`config.mk`:
```
export PLATFORM = asap7
export DESIGN_NAME = bus_xfer_controller
export DESIGN_NICKNAME = d
export VERILOG_FILES = /design/src/rtl/bus_xfer_controller.sv
export SDC_FILE = /design/constraint.sdc
export NUM_CORES = 1
export LEC_CHECK = 0
export BUFFER_PORTS_ARGS = -buffer_cell BUFx2_ASAP7_75t_R
export CORE_MARGIN = 2
export CORE_UTILIZATION = 50
export CORNER = TC
export CTS_CLUSTER_SIZE = 30
export DETAILED_ROUTE_END_ITERATION = 16
export PLACE_DENSITY = 0.73
export SYNTH_ARGS = -nofsm -noshare
export SYNTH_HDL_FRONTEND = slang
export SYNTH_SLANG_ARGS = --single-unit
```
`constraint.sdc`:
```
# times in ps, capacitances in fF
create_clock -name clk -period 578 [get_ports clk]
set_input_delay 86.7 -clock clk [delete_from_list [all_inputs] [get_ports clk]]
set_output_delay 86.7 -clock clk [all_outputs]
set_load 2 [all_outputs]
```
`src/rtl/bus_xfer_controller.sv`:
```
// Serial system-bus transaction sequencer: latches the granted master's request, selects the slave,
// shifts address/write data out LSB first, waits for slave ready and assembles serial read data.
module bus_xfer_controller #(
    parameter int unsigned ADDR_W  = 12,
    parameter int unsigned DATA_W  = 8,
    parameter int unsigned NUM_SLV = 3,
    parameter int unsigned TIMEOUT = 255
) (
    input  logic               clk,
    input  logic               rst,
    input  logic [1:0]         bus_grant,
    input  logic               m1_start,
    input  logic               m1_wr,
    input  logic [1:0]         m1_slave_id,
    input  logic [ADDR_W-1:0]  m1_addr,
    input  logic [DATA_W-1:0]  m1_wdata,
    input  logic               m2_start,
    input  logic               m2_wr,
    input  logic [1:0]         m2_slave_id,
    input  logic [ADDR_W-1:0]  m2_addr,
    input  logic [DATA_W-1:0]  m2_wdata,
    input  logic               slave_ready,
    input  logic               slave_rbit,
    output logic [NUM_SLV-1:0] slave_sel,
    output logic               bus_valid,
    output logic               bus_mode,
    output logic               bus_bit,
    output logic [DATA_W-1:0]  rdata,
    output logic               done,
    output logic               err,
    output logic               ctrl_busy,
    output logic               xfer_release
);

    localparam int unsigned MAX_W = (ADDR_W > DATA_W) ? ADDR_W : DATA_W;
    localparam int unsigned CNT_W = $clog2(MAX_W);
    localparam int unsigned TMR_W = $clog2(TIMEOUT + 1);

    localparam logic [2:0] ST_IDLE  = 3'd0;
    localparam logic [2:0] ST_SEL   = 3'd1;
    localparam logic [2:0] ST_ADDR  = 3'd2;
    localparam logic [2:0] ST_WAIT  = 3'd3;
    localparam logic [2:0] ST_WDATA = 3'd4;
    localparam logic [2:0] ST_RDATA = 3'd5;
    localparam logic [2:0] ST_DONE  = 3'd6;
    localparam logic [2:0] ST_ERR   = 3'd7;

    logic [2:0]        state_q, state_d;
    logic [1:0]        owner_q, owner_d;
    logic              wr_q, wr_d;
    logic [1:0]        id_q, id_d;
    logic [ADDR_W-1:0] addr_sh_q, addr_sh_d;
    logic [DATA_W-1:0] wdata_sh_q, wdata_sh_d;
    logic [DATA_W-2:0] rsh_q, rsh_d;
    logic [DATA_W-1:0] rdata_q, rdata_d;
    logic [CNT_W-1:0]  cnt_q, cnt_d;
    logic [TMR_W-1:0]  timer_q, timer_d;

    logic              accept;
    logic              req_wr;
    logic [1:0]        req_id;
    logic [ADDR_W-1:0] req_addr;
    logic [DATA_W-1:0] req_wdata;
    logic              bad_id;
    logic              grant_lost;
    logic              addr_last;
    logic              data_last;
    logic              tmr_expired;
    logic              sel_active;

    // Only the master named by the current grant may start; grant 0 and 3 accept nobody.
    always_comb begin
        accept    = 1'b0;
        req_wr    = m1_wr;
        req_id    = m1_slave_id;
        req_addr  = m1_addr;
        req_wdata = m1_wdata;
        if (bus_grant == 2'd1 && m1_start) begin
            accept = 1'b1;
        end else if (bus_grant == 2'd2 && m2_start) begin
            accept    = 1'b1;
            req_wr    = m2_wr;
            req_id    = m2_slave_id;
            req_addr  = m2_addr;
            req_wdata = m2_wdata;
        end
    end

    assign bad_id      = 32'(req_id) >= NUM_SLV;
    assign grant_lost  = bus_grant != owner_q;
    assign addr_last   = cnt_q == CNT_W'(ADDR_W - 1);
    assign data_last   = cnt_q == CNT_W'(DATA_W - 1);
    assign tmr_expired = timer_q == TMR_W'(TIMEOUT - 1);

    always_comb begin
        state_d    = state_q;
        owner_d    = owner_q;
        wr_d       = wr_q;
        id_d       = id_q;
        addr_sh_d  = addr_sh_q;
        wdata_sh_d = wdata_sh_q;
        rsh_d      = rsh_q;
        rdata_d    = rdata_q;
        cnt_d      = cnt_q;
        timer_d    = timer_q;
        case (state_q)
            ST_IDLE: begin
                if (accept) begin
                    owner_d    = bus_grant;
                    wr_d       = req_wr;
                    id_d       = req_id;
                    addr_sh_d  = req_addr;
                    wdata_sh_d = req_wdata;
                    state_d    = bad_id ? ST_ERR : ST_SEL;
                end
            end
            ST_SEL: begin
                cnt_d   = '0;
                state_d = grant_lost ? ST_ERR : ST_ADDR;
            end
            ST_ADDR: begin
                if (grant_lost) begin
                    state_d = ST_ERR;
                end else begin
                    addr_sh_d = addr_sh_q >> 1;
                    if (addr_last) begin
                        state_d = ST_WAIT;
                        timer_d = '0;
                    end else begin
                        cnt_d = cnt_q + CNT_W'(1);
                    end
                end
            end
            // Grant loss beats ready; ready beats the timeout in the same cycle.
            ST_WAIT: begin
                if (grant_lost) begin
                    state_d = ST_ERR;
                end else if (slave_ready) begin
                    state_d = wr_q ? ST_WDATA : ST_RDATA;
                    cnt_d   = '0;
                end else if (tmr_expired) begin
                    state_d = ST_ERR;
                end else begin
                    timer_d = timer_q + TMR_W'(1);
                end
            end
            ST_WDATA: begin
                if (grant_lost) begin
                    state_d = ST_ERR;
                end else begin
                    wdata_sh_d = wdata_sh_q >> 1;
                    if (data_last) state_d = ST_DONE;
                    else           cnt_d   = cnt_q + CNT_W'(1);
                end
            end
            // The last bit goes straight into rdata, so the shifter holds only DATA_W-1 bits.
            ST_RDATA: begin
                if (grant_lost) begin
                    state_d = ST_ERR;
                end else if (data_last) begin
                    rdata_d = {slave_rbit, rsh_q};
                    state_d = ST_DONE;
                end else begin
                    rsh_d = {slave_rbit, rsh_q[DATA_W-2:1]};
                    cnt_d = cnt_q + CNT_W'(1);
                end
            end
            ST_DONE: state_d = ST_IDLE;
            ST_ERR:  state_d = ST_IDLE;
            default: state_d = ST_IDLE;
        endcase
    end

    always_ff @(posedge clk or posedge rst) begin
        if (rst) begin
            state_q    <= ST_IDLE;
            owner_q    <= '0;
            wr_q       <= 1'b0;
            id_q       <= '0;
            addr_sh_q  <= '0;
            wdata_sh_q <= '0;
            rsh_q      <= '0;
            rdata_q    <= '0;
            cnt_q      <= '0;
            timer_q    <= '0;
        end else begin
            state_q    <= state_d;
            owner_q    <= owner_d;
            wr_q       <= wr_d;
            id_q       <= id_d;
            addr_sh_q  <= addr_sh_d;
            wdata_sh_q <= wdata_sh_d;
            rsh_q      <= rsh_d;
            rdata_q    <= rdata_d;
            cnt_q      <= cnt_d;
            timer_q    <= timer_d;
        end
    end

    always_comb begin
        sel_active = (state_q == ST_SEL) || (state_q == ST_ADDR) || (state_q == ST_WAIT) ||
                     (state_q == ST_WDATA) || (state_q == ST_RDATA);
        slave_sel  = sel_active ? (NUM_SLV'(1) << id_q) : '0;
        bus_mode   = sel_active & wr_q;
        bus_valid  = (state_q == ST_ADDR) || (state_q == ST_WDATA);
        bus_bit    = 1'b0;
        if (state_q == ST_ADDR)  bus_bit = addr_sh_q[0];
        if (state_q == ST_WDATA) bus_bit = wdata_sh_q[0];
        done         = state_q == ST_DONE;
        err          = state_q == ST_ERR;
        xfer_release = done | err;
        ctrl_busy    = state_q != ST_IDLE;
        rdata        = rdata_q;
    end

endmodule

```
* Word-level counts from Yosys, hierarchy flattened
Index checks and enable logic that the tools add are counted.
Word-level totals: bits in writable memories 0, word-level logic and storage cells 112, flip-flop bits (word level) 55, latch bits 0, memories 0, output and inout port bits 18, input port bits 54, ROM bits 0
Cells by class: $add $sub $neg 2, order comparisons 1, multipliers 0, shifts and indexed selects 1, reductions and logical operators 23, equality and inequality tests 27, mux-type cells 44, bitwise logic cells 4, div/mod/pow operators 0
Operator list (count):
- two-way mux 8 bit | 9
- two-way mux 12 bit | 4
- two-way mux 3 bit | 11
- case mux 8 bit (2 select lines) | 2
- two-way mux 4 bit | 6
- case mux 12 bit (2 select lines) | 1
- != test 2 bit (second input constant) | 11
- case mux 3 bit (6 select lines) | 1
- case mux 4 bit (4 select lines) | 1
- == test 3 bit (second input constant) | 4
- AND reduction 3 bit | 4
- adder 8 x 1 -> 8 bit (second input constant) | 1
- == test 8 bit (second input constant) | 1
- two-way mux 1 bit | 7
- AND reduction 7 bit | 1
- == test 3 x 2 -> 1 bit (second input constant) | 2
- AND reduction 6 bit | 1
- nonzero test 2 bit | 3
- logical OR 1 bit | 5
- adder 4 x 1 -> 4 bit (second input constant) | 1
- == test 4 x 3 -> 1 bit (second input constant) | 1
- == test 4 bit (second input constant) | 1
- two-way mux 2 bit | 2
- != test 4 bit (second input constant) | 1
- other kinds (18) | 21

* Logic depth before layout (Yosys ltp)
Gate-level depths: netlist of run 1.
word-level depth 8, gate-level depth with buffers 8

* Worst setup path after synthesis of run 1
OpenSTA, ideal clock, no wires.
kind input to register, start point input bus_grant[1], end point register rsh_q[6], setup slack 297.1 ps, arrival time 262.1 ps, stages on the path 8, required time 559.2 ps, setup time 18.8 ps, path through XOR2x1 AND2x4 BUFx6f NAND2x1 OR4x1 BUFx6f NAND2x1 OA21x2
Between the ends: cells in the longest elaborated chain, start to end 3
Ends and longest elaborated chain:
- start: declaration | RTL line 11 | input logic [1:0] bus_grant,
- != test 2 bit | RTL line 90 | assign grant_lost = bus_grant != owner_q;
- NOT 1 bit (no line)
- AND reduction 3 bit (no line)
- end signal: assignment | RTL line 193 | rsh_q <= rsh_d;
- end: declaration | RTL line 54 | logic [DATA_W-2:0] rsh_q, rsh_d;
Every way passes these cells. A chain may end at the register's enable or synchronous reset.

* Final worst setup path of run 1
start point register state_q[2], end point output bus_valid
Between the ends: cells in the longest elaborated chain, start to end 2, elaborated cells on any way between the ends 3, classes of those cells eq/ne (2); reduce/logical (1)
Ends and longest elaborated chain:
- start: declaration | RTL line 48 | logic [2:0] state_q, state_d;
- start signal: assignment | RTL line 187 | state_q <= state_d;
- == test 3 x 2 -> 1 bit or == test 3 bit (tied branches) | RTL line 205 | bus_valid = (state_q == ST_ADDR) || (state_q == ST_WDATA);
- logical OR 1 bit * | RTL line 205
- end: declaration | RTL line 25 | output logic bus_valid,
Mark *: on every way between the ends. The rest lies on a longest branch, timed or not.

==> run_results.csv, run 1 <==
group,metric,value,unit
run_status,status,"finished clean",
route,ant_nets,0,
floorplanning,top_level_ports,72,
grt,m4_usage,3.04,%
timing,max_freq,2.31,GHz
logic_synthesis,synthTopCellsByArea,"DFFASRHQNx1 (40%), AND2x2 (6.2%), AO21x1 (5.2%)",
clocking,cts_root_buffer,"BUFx2",
logic_synthesis,synth_comb_area_leader,"simple AND/OR/NAND/NOR gates",
timing,fin_skew,9.83,ps
floorplanning,row_count,37,
floorplanning,die_y,14.2,um
layout,drive_above_1_share,35.9,%
clocking,cts_tree,"built",
route,num_vias,3687,
logic_synthesis,synthTopCellsByCount,"DFFASRHQNx1 (55), INVx1 (48), AND2x2 (37)",
critical_path,worstSetupStartpointType,"register",
grt,use_m3,12.3,%
logic_synthesis,synth_area,52.1,um^2
logic_synthesis,synth_seq_cells,55,
logic_synthesis,synth_cells,387,
power,vdd_drop_max,3.23,mV
clocking,cts_repair_resize_count,0,
clocking,clock_latency,64,ps
floorplanning,die_x,14.2,um
power,power,0.552,mW
critical_path,end_kind,"output port",
clocking,ctsHoldBuffers,0,
timing,max-slew-margin-rel,25.1,%
timing,grt_setup_unrepaired,"false",
logic_synthesis,syn_avg_cell_area,0.134,um^2
grt,grt_overflow,0,
power,power_density,9260,nW/um^2
clocking,cts_max_path_buffers,2,
grt,grt_pass1_vias,3394,
logic_synthesis,synth_adder_area_share,0.252,%
placed_design,dp_hpwl,772,um
logic_synthesis,ys_async_sr_fraction,100,%
min_path,hp-class,"input port to register",
floorplanning,initial_core_util,51.6,%
logic_synthesis,synth_xor_area_share,0.672,%
clocking,numClockSinks,55,
layout,layoutNonFillerInstCount,570,
layout,fill_cells,600,
grt,grtUsagem2,12.6,%
route,vias_per_cell,6.47,
grt,busiest_layer,"M2",
route,drc,0,
timing,worst_pin_slew,240,ps
layout,n_antenna_cell,0,
timing,timing_hold_violations_final,0,
logic_synthesis,synth_most_common_cell,"DFFASRHQNx1",
timing,slew_viol_final,0,
critical_path,crit_fanout,15,
clocking,cts_made_buffers,5,
logic_synthesis,ys_warn_count,1,
grt,grt_max_degree,56,
logic_synthesis,synth_compound_area_share,22.2,%
timing,min_period,433,ps
route,drt_wl_total,991,um
logic_synthesis,yosysTopAreaCellShare,40.1,%
grt,track_usage,6.08,%
logic_synthesis,synth_top_flop_cell,"DFFASRHQNx1",
clocking,htree_levels,2,
placed_design,post-place-cells,562,
grt,grt_first_pass_wirelength,1620,um
critical_path,crit_type,"register to output port",
critical_path,ff2ff_setup_slack,208,ps
timing,period_share,74.9,%
layout,syn2layout_area_growth,14.6,%
timing,tns,0,ps
route,wire_per_inst,1.74,um
floorplanning,die-area,202,um^2
logic_synthesis,synth_simple_gate_area_share,26.9,%
power,total_leakage_power,42.0,nW
placed_design,io_buffers,71,
logic_synthesis,synthDistinctLibCells,41,
timing,setup_viol,0,
layout,nets,549,
logic_synthesis,ys_seq_area_share,40.1,%
critical_path,arrival,346,ps
route,dr.pass1.iters,4,
floorplanning,core-area,101,um^2
clocking,cts_setup_buffers,0,
run,max-cap-violations,0,
placed_design,place.gp.congestion,0.533,
route,drt_iter0_markers,120,
critical_path,cp.required,491,ps
logic_synthesis,synth.largest_area_cell,"DFFASRHQNx1",
clocking,clk_pin_slew,57,ps
layout by cell type, fill, tap and decap left out, types with 9 or more instances in the layout:
cell and n:
AOI21x1 18, INVx1 47, BUFx2 76, NOR2x1 15
AND2x2 37, TIEHIx1 55, AND3x1 11, OR3x1 22
NAND2x1 29, AO21x1 31, OAI21x1 9, DFFASRHQNx1 55
OA211x2 20, OA21x2 19
layout make-up:
class / instances / area (um^2) / share of cell area [%]
clock inverter: 3 / 0.292 / 0.489
tie: 55 / 2.41 / 4.03
sequential: 55 / 20.8 / 34.9
clock buffer: 5 / 0.365 / 0.611
tap: 74 / 2.16 / 3.62
multi-input combinational: 256 / 26.1 / 43.7
inverter: 51 / 2.35 / 3.93
timing repair buffer: 71 / 5.18 / 8.67
per-stage QoR:
stage	setup slack (ps)	hold slack, ps	util (%)	instance area, um^2
2_1_floorplan	297	54.9	-	54.4
3_3_place_gp	178	57.1	58.5	59.0
3_5_place_dp	163	58.6	58.5	59.0
4_1_cts	145	37.3	59.2	59.7
5_1_grt	130	33.1	59.2	59.7
6_report	145	37.0	59.2	59.7
routing by layer:
layer	part of all wire (%)	wire length (um)
M7	0	0
M5	4.6	46
M3	48	479
M4	12	115
M6	0	0
M2	35	350
where the power goes:
group | internal [mW] | switching [mW]
Combinational | 0.130 | 0.132
Sequential | 0.181 | 0.0583
Clock | 0.0122 | 0.0388
Total | 0.324 | 0.229
worst max-delay path, cell delays in order (launching register included):
cell and delay (ps):
DFFASRHQNx1 118, INVx1 42, OR3x1 68, NAND2x1 27, BUFx2 26
kinds of logic (layout without fill, tap and decap cells):
logic type	after synthesis	count (layout)
DFF	55	55
other	1	55
buffers and inverters	75	130
and+or+nand+nor	145	145
adders and majority gates	1	1
xor gates and xnor gates	2	2
AOI/OAI and AO/OA	108	108
path summary, 6_finish.rpt:
check / cells after the start / end / from
worst max register to register: 5 / addr_sh_q[2]$_DFFE_PP0P_ / state_q[2]$_DFFE_PP0P_
worst max-delay path: 4 / bus_valid / state_q[2]$_DFFE_PP0P_
min in group asynchronous: 2 / rdata[6]$_DFFE_PP0P_ / rst
worst min-delay path: 2 / rsh_q[6]$_DFFE_PP0P_ / slave_rbit
max in group asynchronous: 2 / timer_q[4]$_DFFE_PP0P_ / rst
worst min register to register: 1 / timer_q[3]$_DFFE_PP0P_ / timer_q[3]$_DFFE_PP0P_
state kept, by name, indices dropped and copies added, names as in the netlist:
register    count
wdata_sh_q      8
wr_q            1
id_q            2
cnt_q           4
rdata           8
owner_q         2
timer_q         8
addr_sh_q      12
state_q         3
rsh_q           7
Note: power is estimated with default switching activity, not from simulation.
==> run 2, diff against run 1 <==
--- a/config.mk
+++ b/config.mk
@@ -5,13 +5,14 @@
 export SDC_FILE = /design/constraint.sdc
 export NUM_CORES = 1
 export LEC_CHECK = 0
+export ABC_AREA = 1
 export BUFFER_PORTS_ARGS = -buffer_cell BUFx2_ASAP7_75t_R
 export CORE_MARGIN = 2
 export CORE_UTILIZATION = 50
 export CORNER = TC
 export CTS_CLUSTER_SIZE = 30
 export DETAILED_ROUTE_END_ITERATION = 16
-export PLACE_DENSITY = 0.73
+export PLACE_DENSITY = 0.72
 export SYNTH_ARGS = -nofsm -noshare
 export SYNTH_HDL_FRONTEND = slang
 export SYNTH_SLANG_ARGS = --single-unit
==> constraint.sdc (replaced) <==
# times in ps, capacitances in fF
create_clock -name clk -period 420 [get_ports clk]
set_input_delay 63 -clock clk [delete_from_list [all_inputs] [get_ports clk]]
set_output_delay 63 -clock clk [all_outputs]
set_load 2 [all_outputs]
==> run 2 against run 1 <==
Clock-buffer cell count up 1. Utilization up 1.0 points. Largest power group unchanged. Die area up 9.4%. Cell area up 15%. Critical endpoint is now slave_sel[2]. Flip-flop and latch count unchanged. Worst hold slack worse by 18 ps. Non-clock buffer count up 12.
==> run_results.csv, run 2 <==
group,metric,value,unit
critical_path,crit_type,"register to output port",
grt,grt_overflow,0,
logic_synthesis,synth_most_common_cell,"OAI21x1",
timing,grt_setup_unrepaired,"false",
floorplanning,die_y,14.9,um
critical_path,crit_top_cell,"NAND2x1",
route,drt_iter0_markers,84,
floorplanning,die_x,14.9,um
route,vias_per_cell,6.28,
power,power,0.912,mW
timing,min_period,399,ps
route,wire_per_inst,1.71,um
run,max-cap-violations,0,
layout,fill_cells,631,
timing,max-slew-margin-rel,20.6,%
clocking,cts_setup_buffers,0,
floorplanning,die-area,221,um^2
critical_path,worstSetupStartpointType,"register",
layout,nets,623,
power,total_leakage_power,46.6,nW
floorplanning,initial_core_util,51.8,%
critical_path,worstPathCellList,"INVx1, NAND2x1, NOR2x1, NOR3x1, NAND2x1, AND3x1, BUFx2",
critical_path,cp_slowest_stage_delay,85,ps
route,drt_wl_total,1110,um
logic_synthesis,syn_avg_cell_area,0.132,um^2
logic_synthesis,synth_area,58.9,um^2
grt,grt_first_pass_wirelength,1850,um
clocking,clock_latency,61,ps
layout,largest_reg_flops,12,
timing,period_share,95.0,%
timing,worst_pin_slew,254,ps
logic_synthesis,synthTopCellsByArea,"DFFASRHQNx1 (35%), OAI21x1 (11%), NOR2x1 (7.7%)",
clocking,cts_made_buffers,5,
timing,max_freq,2.51,GHz
critical_path,crit_fanout,5,
floorplanning,core-area,114,um^2
layout,regMostFlops,"addr_sh_q",
critical_path,slowest_stage,"DFFASRHQNx1",
logic_synthesis,ys_seq_area_share,35.4,%
placed_design,io_buffers,71,
layout,mostFrequentLayoutCells,"BUFx2 (72), OAI21x1 (57), DFFASRHQNx1 (55), TIEHIx1 (55), NOR2x1 (52)",
grt,grt_pass1_vias,3909,
power,power_density,13300,nW/um^2
clocking,cts_repair_resize_count,0,
clocking,ctsHoldBuffers,0,
clocking,cts_max_path_buffers,2,
layout,drive_above_1_share,27.4,%
route,ant_nets,0,
logic_synthesis,synth_cells,445,
layout,syn2layout_area_growth,16.2,%
critical_path,arrival,336,ps
logic_synthesis,ys_async_sr_fraction,100,%
critical_path,cp.required,357,ps
timing,fin_skew,4.91,ps
clocking,cts_tree,"built",
route,drc,0,
layout,n_antenna_cell,0,
route,dr.pass1.iters,2,
logic_synthesis,synth_seq_cells,55,
layout,final_common_cell,"BUFx2",
timing,tns,0,ps
clocking,numClockSinks,55,
logic_synthesis,synthDistinctLibCells,28,
grt,grt_max_degree,56,
placed_design,place.gp.congestion,0.569,
critical_path,end_kind,"output port",
floorplanning,top_level_ports,72,
min_path,hp-class,"input port to register",
timing,slew_viol_final,0,
route,num_vias,4068,
clocking,cts_root_buffer,"BUFx4",
clocking,clk_pin_slew,32,ps
clocking,htree_levels,2,
run_status,status,"finished clean",
logic_synthesis,ys_warn_count,1,
timing,timing_hold_violations_final,0,
logic_synthesis,synthTopCellsByCount,"OAI21x1 (57), DFFASRHQNx1 (55), NOR2x1 (52)",
logic_synthesis,synth_top_flop_cell,"DFFASRHQNx1",
placed_design,dp_hpwl,892,um
floorplanning,row_count,39,
grt,track_usage,6.15,%
power,vdd_drop_max,4.53,mV
logic_synthesis,yosysTopAreaCellShare,35.4,%
timing,setup_viol,0,
logic_synthesis,synth.largest_area_cell,"DFFASRHQNx1",
## run 2: path summary, 6_finish.rpt
path	start	end	slack, ps	cells past startpoint
worst max-delay path	state_q[2]$_DFFE_PP0P_	slave_sel[2]	21	7
worst min-delay path	slave_rbit	rdata[7]$_DFFE_PP0P_	19	3
worst max register to register	state_q[1]$_DFFE_PP0P_	addr_sh_q[11]$_DFFE_PP0P_	82	6
worst min register to register	rsh_q[5]$_DFFE_PP0P_	rdata[5]$_DFFE_PP0P_	54	1
max in group asynchronous	rst	addr_sh_q[11]$_DFFE_PP0P_	314	2
min in group asynchronous	rst	rdata[6]$_DFFE_PP0P_	52	2
## run 2: stage by stage
| step | cells | setup slack (ps) | cell area [um^2] | hold WS, ps | utilization, % |
|---|---|---|---|---|---|
| 2_1_floorplan | 499 | 133 | 61.3 | 54.7 | - |
| 3_3_place_gp | 636 | 75.1 | 67.2 | 56.6 | 59.1 |
| 3_5_place_dp | 636 | 73.2 | 67.2 | 56.7 | 59.1 |
| 4_1_cts | 644 | 2.84 | 68.0 | 17.1 | 59.8 |
| 5_1_grt | 648 | 6.69 | 68.4 | 15.2 | 60.2 |
| 6_report | 648 | 21.0 | 68.4 | 18.7 | 60.2 |
## run 2: logic make-up after synthesis
group           count (synthesis)  share of synthesized area [%]
buf+inv                        65                           7.30
xor+xnor                        5                           1.36
simple gates                  187                           31.4
compound gates                132                           24.5
other cells                     1                         0.0743
flops                          55                           35.4
## run 2: area by class of cell
type                    instances  area, um^2  share of cell area [%]
clock buffers                   6       0.583                   0.852
flip-flops and latches         55        20.8                    30.5
well taps                      78        2.27                    3.32
inverters                      45        2.07                    3.03
tie cells                      55        2.41                    3.52
repair buffers                 83        6.34                    9.27
clock inverters                 2       0.204                   0.298
multi-input cells             324        33.7                    49.3
## run 2: power by group
part           total (mW)  internal (mW)  switching, mW
clock network      0.0788         0.0271         0.0518
logic               0.530          0.211          0.319
registers           0.303          0.239         0.0641
## run 2: routing by layer
layer	vias to the layer above	global-route usage (%)	wire (um)
M7	-	0	0
M6	0	0	0
M5	0	2.18	49
M4	36	2.64	94
M3	173	11.8	532
M2	2219	13.5	433
M1	1640	-	-
## run 2: critical path: cells and delay by family (launching register included)
family,cells,cell delay (ps)
buffers and inverters,2,50
DFF,1,85
and+or+nand+nor,5,137
==> run 3, diff against run 2 <==
--- a/config.mk
+++ b/config.mk
@@ -8,11 +8,11 @@
 export ABC_AREA = 1
 export BUFFER_PORTS_ARGS = -buffer_cell BUFx2_ASAP7_75t_R
 export CORE_MARGIN = 2
-export CORE_UTILIZATION = 50
+export CORE_UTILIZATION = 58
 export CORNER = TC
 export CTS_CLUSTER_SIZE = 30
 export DETAILED_ROUTE_END_ITERATION = 16
-export PLACE_DENSITY = 0.72
+export PLACE_DENSITY = 0.82
 export SYNTH_ARGS = -nofsm -noshare
 export SYNTH_HDL_FRONTEND = slang
 export SYNTH_SLANG_ARGS = --single-unit
==> constraint.sdc (replaced) <==
# times in ps, capacitances in fF
create_clock -name clk -period 440 [get_ports clk]
set_input_delay 66 -clock clk [delete_from_list [all_inputs] [get_ports clk]]
set_output_delay 66 -clock clk [all_outputs]
set_load 2 [all_outputs]
==> run 3 against run 2 <==
Clock power fell by 6.0%. Setup slack got worse by 6.8 ps. Utilization is 10 points higher. Critical path type unchanged. Critical endpoint is now slave_sel[0]. Combinational power fell by 5.1%. Critical path depth is the same. Sequential share of layout area up 0.10 points. Cell count fell by 1.2%. Clock-buffer cell count down 1.
==> run_results.csv, run 3 (synthesized netlist as in run 2, its figures left out) <==
group,metric,value,unit
layout,fill_cells,529,
route,dr.pass1.iters,4,
route,ant_nets,0,
floorplanning,top_level_ports,72,
placed_design,dp_slack,76.9,ps
grt,grt_first_pass_wirelength,1830,um
clocking,cts_max_path_buffers,2,
critical_path,startpoint,"state_q[2]$_DFFE_PP0P_",
placed_design,place_area,66.7,um^2
power,vdd_drop_max,3.93,mV
layout,nets,621,
route,drc,0,
min_path,hp-class,"input port to register",
run,max-cap-violations,0,
grt,grt_pass1_vias,3954,
timing,max-slew-margin-rel,25.4,%
critical_path,crit_fanout,5,
clocking,numClockSinks,55,
run_status,status,"finished clean",
layout,layoutNonFillerInstCount,640,
floorplanning,core-area,97.1,um^2
clocking,cts_repair_resize_count,0,
timing,fin_skew,9.60,ps
clocking,clk_pin_slew,60,ps
timing,min_period,426,ps
timing,timing_hold_violations_final,0,
clocking,clock_latency,65,ps
floorplanning,die_y,14.1,um
power,total_leakage_power,46.1,nW
timing,period_share,96.8,%
floorplanning,die_x,14.1,um
placed_design,post-place-cells,627,
timing,grt_setup_unrepaired,"false",
route,drt_iter0_markers,73,
timing,fin_ws,14.2,ps
route,num_vias,4101,
placed_design,place.gp.congestion,0.563,
floorplanning,die-area,198,um^2
critical_path,ff2ff_setup_slack,88,ps
critical_path,worstSetupStartpointType,"register",
layout,regMostFlops,"addr_sh_q",
layout,post-route-util,70.2,%
grt,track_usage,6.93,%
timing,worst_pin_slew,239,ps
critical_path,timing.rr.start,"state_q[1]$_DFFE_PP0P_",
critical_path,worstPathCellList,"BUFx3, NAND2x1, NOR2x2, NOR3x1, NAND2x1, AND3x1, BUFx2",
critical_path,slowest_stage,"DFFASRHQNx1",
clocking,cts_made_buffers,5,
critical_path,crit_type,"register to output port",
clocking,htree_levels,2,
critical_path,reg2reg_depth,8,
critical_path,cp_slowest_stage_delay,94,ps
critical_path,cp-endpoint,"slave_sel[0]",
critical_path,crit_top_cell,"NAND2x1",
floorplanning,initial_core_util,60.7,%
route,drt_wl_total,1110,um
clocking,cts_root_buffer,"BUFx2",
layout,drive_above_1_share,27.1,%
timing,max_freq,2.35,GHz
power,power_density,12700,nW/um^2
critical_path,r2r-end,"cnt_q[1]$_DFFE_PP0P_",
grt,grt_overflow,0,
route,vias_per_cell,6.41,
timing,slew_viol_final,0,
grt,grt_max_degree,56,
route,wire_per_inst,1.74,um
layout,final_common_cell,"BUFx2",
layout,final_cell_area,68.2,um^2
layout,syn2layout_area_growth,15.8,%
layout,largest_reg_flops,12,
layout,n_antenna_cell,0,
critical_path,arrival,360,ps
layout,mostFrequentLayoutCells,"BUFx2 (76), OAI21x1 (57), DFFASRHQNx1 (55), TIEHIx1 (55), NOR2x1 (52)",
critical_path,end_kind,"output port",
placed_design,dp_hpwl,880,um
timing,setup_viol,0,
placed_design,io_buffers,71,
critical_path,cp.required,374,ps
timing,tns,0,ps
floorplanning,row_count,36,
clocking,cts_tree,"built",
-- run 3: changes by cell type in the layout (fill, tap and decap cells not counted), sizes merged --
| cell | delta |
|---|---|
| BUF | -3 |
| CKINVDC | +1 |
-- run 3: how the worst min path moves through the flow --
stage | startpoint | to | cells after the start
floorplan | rsh_q[5]$_DFFE_PP0P_ | rdata[5]$_DFFE_PP0P_ | 1
global placement | rsh_q[3]$_DFFE_PP0P_ | rdata[3]$_DFFE_PP0P_ | 1
detailed placement | rsh_q[5]$_DFFE_PP0P_ | rdata[5]$_DFFE_PP0P_ | 1
CTS | slave_rbit | rdata[7]$_DFFE_PP0P_ | 3
global route | slave_rbit | rdata[7]$_DFFE_PP0P_ | 3
finish | slave_rbit | rdata[7]$_DFFE_PP0P_ | 3
-- run 3: routing by layer --
layer	routed length, um	track usage (%)	part of all wire (%)
M7	0	0	0
M6	0	0	0
M5	45	2.19	4.1
M4	129	3.10	12
M3	552	14.1	50
M2	384	14.5	35
-- run 3: power by group --
part	leakage, nW	total, mW	internal, mW	switching, mW
clock	0.850	0.0741	0.0182	0.0559
combinational	35.9	0.503	0.198	0.305
sequential	9.36	0.289	0.228	0.0614
-- run 3: what timing repair did --
item                                    4_1_cts  5_1_grt
setup buffers                                 5        0
hold buffers                                  0        0
endpoints found under the setup margin        4        0
-- run 3: critical path, delay by kind of cell (launching register included) --
| kind | cells | cell delay, ps |
|---|---|---|
| flip-flops | 1 | 94 |
| AND/OR/NAND/NOR | 5 | 137 |
| buffers and inverters | 2 | 61 |
-- run 3: area by class of cell --
cell class / count / area [um^2] / area share (%)
clock buffer: 5 / 0.365 / 0.534
clock inverter: 3 / 0.598 / 0.876
inverter: 45 / 2.07 / 3.04
multi-input combinational: 324 / 33.7 / 49.4
sequential: 55 / 20.8 / 30.6
tap: 72 / 2.10 / 3.08
tie: 55 / 2.41 / 3.53
timing repair buffer: 81 / 6.11 / 8.96
-- run 3: per-stage QoR --
step / power (mW) / hold WS (ps)
2_1_floorplan: 0.735 / 54.7
3_3_place_gp: 0.778 / 56.3
3_5_place_dp: 0.786 / 57.0
4_1_cts: 0.869 / 9.87
5_1_grt: 0.901 / 7.44
6_report: 0.866 / 11.2
